--- src/rtl/gmr_stream.sv ---
// Massey-Rueppel keystream generator: a control LFSR M gates a data LFSR L,
// and the parity of the gated bits is packed into words behind a valid/ready port.
module gmr_stream #(
  parameter int unsigned        M_WIDTH = 7,
  parameter int unsigned        L_WIDTH = 13,
  parameter logic [M_WIDTH-1:0] M_TAPS  = 7'h60,
  parameter logic [L_WIDTH-1:0] L_TAPS  = 13'h100D,
  parameter int unsigned        SPEED   = 1,
  parameter int unsigned        WORD_W  = 8,
  parameter int unsigned        WARMUP  = 0
) (
  input  logic               i_clk,
  input  logic               i_rst_n,
  input  logic               i_load,
  input  logic [M_WIDTH-1:0] i_seed_lfsrM,
  input  logic [L_WIDTH-1:0] i_seed_lfsrL,
  input  logic               i_enable,
  output logic [M_WIDTH-1:0] o_lfsrM,
  output logic [L_WIDTH-1:0] o_lfsrL,
  output logic [WORD_W-1:0]  o_ks_word,
  output logic               o_ks_valid,
  input  logic               i_ks_ready,
  output logic               o_seed_err
);

  localparam int unsigned CNT_W  = (WORD_W > 1) ? $clog2(WORD_W) : 1;
  localparam int unsigned WARM_W = 8;
  localparam logic [CNT_W-1:0]  LAST_BIT  = CNT_W'(WORD_W - 1);
  localparam logic [WARM_W-1:0] LAST_WARM = WARM_W'((WARMUP > 0) ? (WARMUP - 1) : 0);

  typedef enum logic [1:0] {
    IDLE = 2'd0,
    WARM = 2'd1,
    RUN  = 2'd2
  } genStateT;

  genStateT            state;
  logic [CNT_W-1:0]    bitCnt;
  logic [WARM_W-1:0]   warmCnt;
  logic [WORD_W-1:0]   partial;

  logic                zBit;
  logic [M_WIDTH-1:0]  mStep;
  logic [L_WIDTH-1:0]  lStep;
  logic [WORD_W-1:0]   wordFull;
  logic                transfer;
  logic                lastBit;
  logic                stall;

  // Next LFSR states, the keystream bit from the current state, and handshake status
  always_comb begin
    zBit  = ^(o_lfsrM & o_lfsrL[M_WIDTH-1:0]);
    mStep = {o_lfsrM[M_WIDTH-2:0], ^(o_lfsrM & M_TAPS)};
    lStep = o_lfsrL;
    for (int unsigned i = 0; i < SPEED; i++) begin
      lStep = {lStep[L_WIDTH-2:0], ^(lStep & L_TAPS)};
    end
    wordFull         = partial;
    wordFull[bitCnt] = zBit;
    transfer         = o_ks_valid & i_ks_ready;
    lastBit          = (bitCnt == LAST_BIT);
    // A finished word may only overwrite the output slot if it is empty or draining now
    stall            = lastBit & o_ks_valid & ~i_ks_ready;
  end

  always_ff @(posedge i_clk or negedge i_rst_n) begin
    if (!i_rst_n) begin
      state      <= IDLE;
      bitCnt     <= '0;
      warmCnt    <= '0;
      partial    <= '0;
      o_lfsrM    <= '0;
      o_lfsrL    <= '0;
      o_ks_word  <= '0;
      o_ks_valid <= 1'b0;
      o_seed_err <= 1'b0;
    end else if (i_load) begin
      // All-zero seeds would lock the LFSRs, so they are forced to 1 and flagged
      o_lfsrM    <= (i_seed_lfsrM == '0) ? M_WIDTH'(1) : i_seed_lfsrM;
      o_lfsrL    <= (i_seed_lfsrL == '0) ? L_WIDTH'(1) : i_seed_lfsrL;
      o_seed_err <= (i_seed_lfsrM == '0) || (i_seed_lfsrL == '0);
      bitCnt     <= '0;
      warmCnt    <= '0;
      partial    <= '0;
      o_ks_valid <= 1'b0;
      state      <= (WARMUP == 0) ? RUN : WARM;
    end else begin
      if (transfer) begin
        o_ks_valid <= 1'b0;
      end
      case (state)
        WARM: begin
          if (i_enable) begin
            o_lfsrM <= mStep;
            o_lfsrL <= lStep;
            warmCnt <= warmCnt + WARM_W'(1);
            if (warmCnt == LAST_WARM) begin
              state <= RUN;
            end
          end
        end
        RUN: begin
          if (i_enable && !stall) begin
            o_lfsrM <= mStep;
            o_lfsrL <= lStep;
            if (lastBit) begin
              o_ks_word  <= wordFull;
              o_ks_valid <= 1'b1;
              bitCnt     <= '0;
            end else begin
              partial <= wordFull;
              bitCnt  <= bitCnt + CNT_W'(1);
            end
          end
        end
        default: begin
        end
      endcase
    end
  end

endmodule

--- config.mk ---
export PLATFORM = ihp-sg13g2
export DESIGN_NAME = gmr_stream
export DESIGN_NICKNAME = d
export VERILOG_FILES = /design/src/rtl/gmr_stream.sv
export SDC_FILE = /design/constraint.sdc
export NUM_CORES = 1
export LEC_CHECK = 0
export BUFFER_PORTS_ARGS = -buffer_cell sg13g2_buf_2
export CORE_MARGIN = 25
export CORE_UTILIZATION = 50
export DETAILED_ROUTE_END_ITERATION = 10
export PLACE_DENSITY = 0.77
export RECOVER_POWER = 25
export SYNTH_ARGS = -nofsm -noshare
export SYNTH_HDL_FRONTEND = slang
export SYNTH_SLANG_ARGS = --single-unit
export TNS_END_PERCENT = 10
--- constraint.sdc ---
create_clock -name i_clk -period 2.9 [get_ports i_clk]
set_input_delay 0.58 -clock i_clk [delete_from_list [all_inputs] [get_ports i_clk]]
set_output_delay 0.58 -clock i_clk [all_outputs]
set_load 0.1 [all_outputs]
==> out/metrics.yaml <==
placed_design:
  dpl.cell_count: 285
  portBuffers: 54
  hpwlAfterDp_mm: 6.369
  placed_area_um2: 4360
  gp_congestion: 0.4761
timing:
  drv_fanout: 0
  rsz0062_at_grt: "false"
  tns_ps: 0
  slew_headroom_pct: 81.97
  finalCriticalPeriod_ps: 1596
  report.final.slew_viol_count: 0
  worstMarginPinSlew_ps: 452.1
  post-route-period-util_pct: 55.03
  clock.fmax_ghz: 0.6266
  hold-worst-slack_ps: 281.6
  setup_violations: 0
  clock_skew_ps: 7.270
  hold_viol_final: 0
pwr:
  p_leak_uw: 0.1943
  clockPowerShare_pct: 18.7
  peakVddDrop_mv: 2.096
  internal-power_uw: 1009
  power.switching_uw: 361.8
  power.sequential.fraction_pct: 60.8
  sw_frac_of_total_pct: 26.39
  power_frac_comb_pct: 20.5
  power_density_nw_per_um2: 302.9
routing:
  drt_iter0_markers: 141
  totalWireLength_mm: 7.908
  antenna_left: 0
  drc: 0
  vias_per_cell: 5.814
  avgRoutedWirePerCell_um: 26.27
  vias: 1750
  drt_pass1_iterations: 4
final_layout:
  design_area_um2: 4525
  layout-drive-gt1-share_pct: 22.59
  diodes: 0
  fin_util_pct: 62.29
  syn2layout_area_growth_pct: 17.25
  nets: 321
  layout.cells.non_filler: 301
worst_hold_path:
  hold_path.class: "reg2reg"
cts:
  cts_buffer_depth: 2
  htreeDepth: 3
  cts_setup_buffers: 0
  cts_root_buf: "buf_4"
  cts_sinks: 41
  clkLatencyLatePin_ps: 230
  post_cts_resize_count: 0
  holdBufCountCts: 0
  cts_tree: "built"
  clk_pin_slew_worst_paths_ps: 40
  numCtsBuffers: 9
yosys:
  synthCells: 224
  synth_top_area_cell: "dfrbpq_1"
  synth_top_area_share_pct: 52.05
  yosys_warnings: 1
  synthesis.area_um2: 3859
  ys_ff_latch: 41
  synthFlopType: "dfrbpq_1"
  ys_top_cells_by_area: "dfrbpq_1, o21ai_1, nand2_1"
  syn_area_per_cell_um2: 17.23
  synth_seq_area_share_pct: 52.05
  synth.distinct_cells: 27
  syn-num-nets: 249
grt:
  antenna_found_initial: 0
  grt_pass1_vias: 1830
  grt_max_degree: 9
  grt_usage_pct: 5.752
  grt_overflow: 0
  grt_pass1_wl_mm: 12.29
critical_path:
  crit_path_end_kind: "flip-flop"
  required_ps: 3000
  crit_arrival_ps: 1700
  crit_path_start_kind: "input pin"
  worstSetupPathType: "in2reg"
  crit_fanout: 8
floorplan:
  dieWidth_um: 137.9
  die_area_um2: 19000
  pin_count: 55
  tap-cell-count: 0
  coreArea_um2: 7265
  rows: 22
  initial_core_util_pct: 53.12
  die_y_um: 137.9
flow_run:
  max_cap_violations: 0
status:
  status: "complete, no violations"
-- logic make-up after synthesis --
| group | synth area share [%] |
|---|---|
| AND/OR/NAND/NOR | 19.51 |
| flip-flops | 52.05 |
| XOR/XNOR | 4.514 |
| AO/OA/AOI/OAI | 12.27 |
| buffers and inverters | 3.526 |
| multiplexers | 8.134 |
-- layer usage --
layer / GRT usage [%] / part of all wire (%) / wire, µm / vias up
Metal4: 0 / 1.5 / 115 / 0
Metal3: 8.804 / 42 / 3330 / 27
Metal1: - / - / - / 944
Metal5: 0 / 0 / 0 / -
Metal2: 14.88 / 56 / 4462 / 779
-- area by class of cell --
cell class	instances	area (µm²)
inverters	3	16.33
repair buffers	72	616.9
clock inverters	7	38.10
fillers	382	2740
flip-flops and latches	41	2009
clock buffers	9	130.6
multi-input cells	169	1715
-- placed cells by master, fill, tap and decap left out, types with 9 or more instances in the layout --
master     n
buf_2     52
buf_1     20
a21oi_1   16
and2_1    13
nand2_1   37
dfrbpq_1  41
inv_1     10
mux2_1    14
o21ai_1   31
buf_4      9
-- registers in the layout, indices dropped and copies added (netlist names) --
name        cells
o_ks_word       8
bitCnt          3
partial         7
state           1
o_ks_valid      1
o_lfsrM         7
o_seed_err      1
o_lfsrL        13
-- per-stage QoR --
stage          total power (µW)  setup slack, ps
3_3_place_gp               1119             1144
5_1_grt                    1424             1176
4_1_cts                    1377             1368
6_report                   1371             1304
3_5_place_dp               1124             1129
2_1_floorplan              1048             1577
-- cell usage after synthesis (2+ instances only) --
cell      count
a22oi_1       3
buf_2         4
nand2_1      37
xnor2_1       8
mux2_1       14
nor4_1        3
nand2b_1      8
xor2_1        4
nand4_1       2
a21oi_1      16
inv_1         3
and2_1       13
o21ai_1      31
buf_8         2
mux2_2        3
nor2b_1       7
dfrbpq_1     41
nor2_1        8
buf_1         5
nor3_1        3
nand3_1       3
-- power by group through the flow --
| stage | Combinational, µW | Clock (µW) | Sequential (µW) |
|---|---|---|---|
| global route | 300 | 287 | 837 |
| CTS | 283 | 262 | 833 |
| detailed placement | 282 | 0 | 842 |
| global placement | 279 | 0 | 840 |
| finish | 281 | 257 | 833 |
| floorplan | 102 | 0 | 946 |
-- critical path: stages --
cell and delay, ps:
buf_1 130, inv_1 200, nand4_1 440, buf_1 230, o21ai_1 110
-- worst paths after layout --
kind	endpoint	slack, ps	cells after the start	start
setup reg to reg	o_ks_word[5]	1550	4	bitCnt[1]
hold / removal	o_ks_word[6]	280	2	o_ks_word[6]
hold reg to reg	o_ks_word[6]	280	2	o_ks_word[6]
min in group asynchronous	o_lfsrL[2]	660	1	i_rst_n
max in group asynchronous	partial[6]	1830	3	i_rst_n
setup / recovery	o_ks_word[5]	1300	5	i_load
No activity file was read; power rests on OpenSTA's default activity.
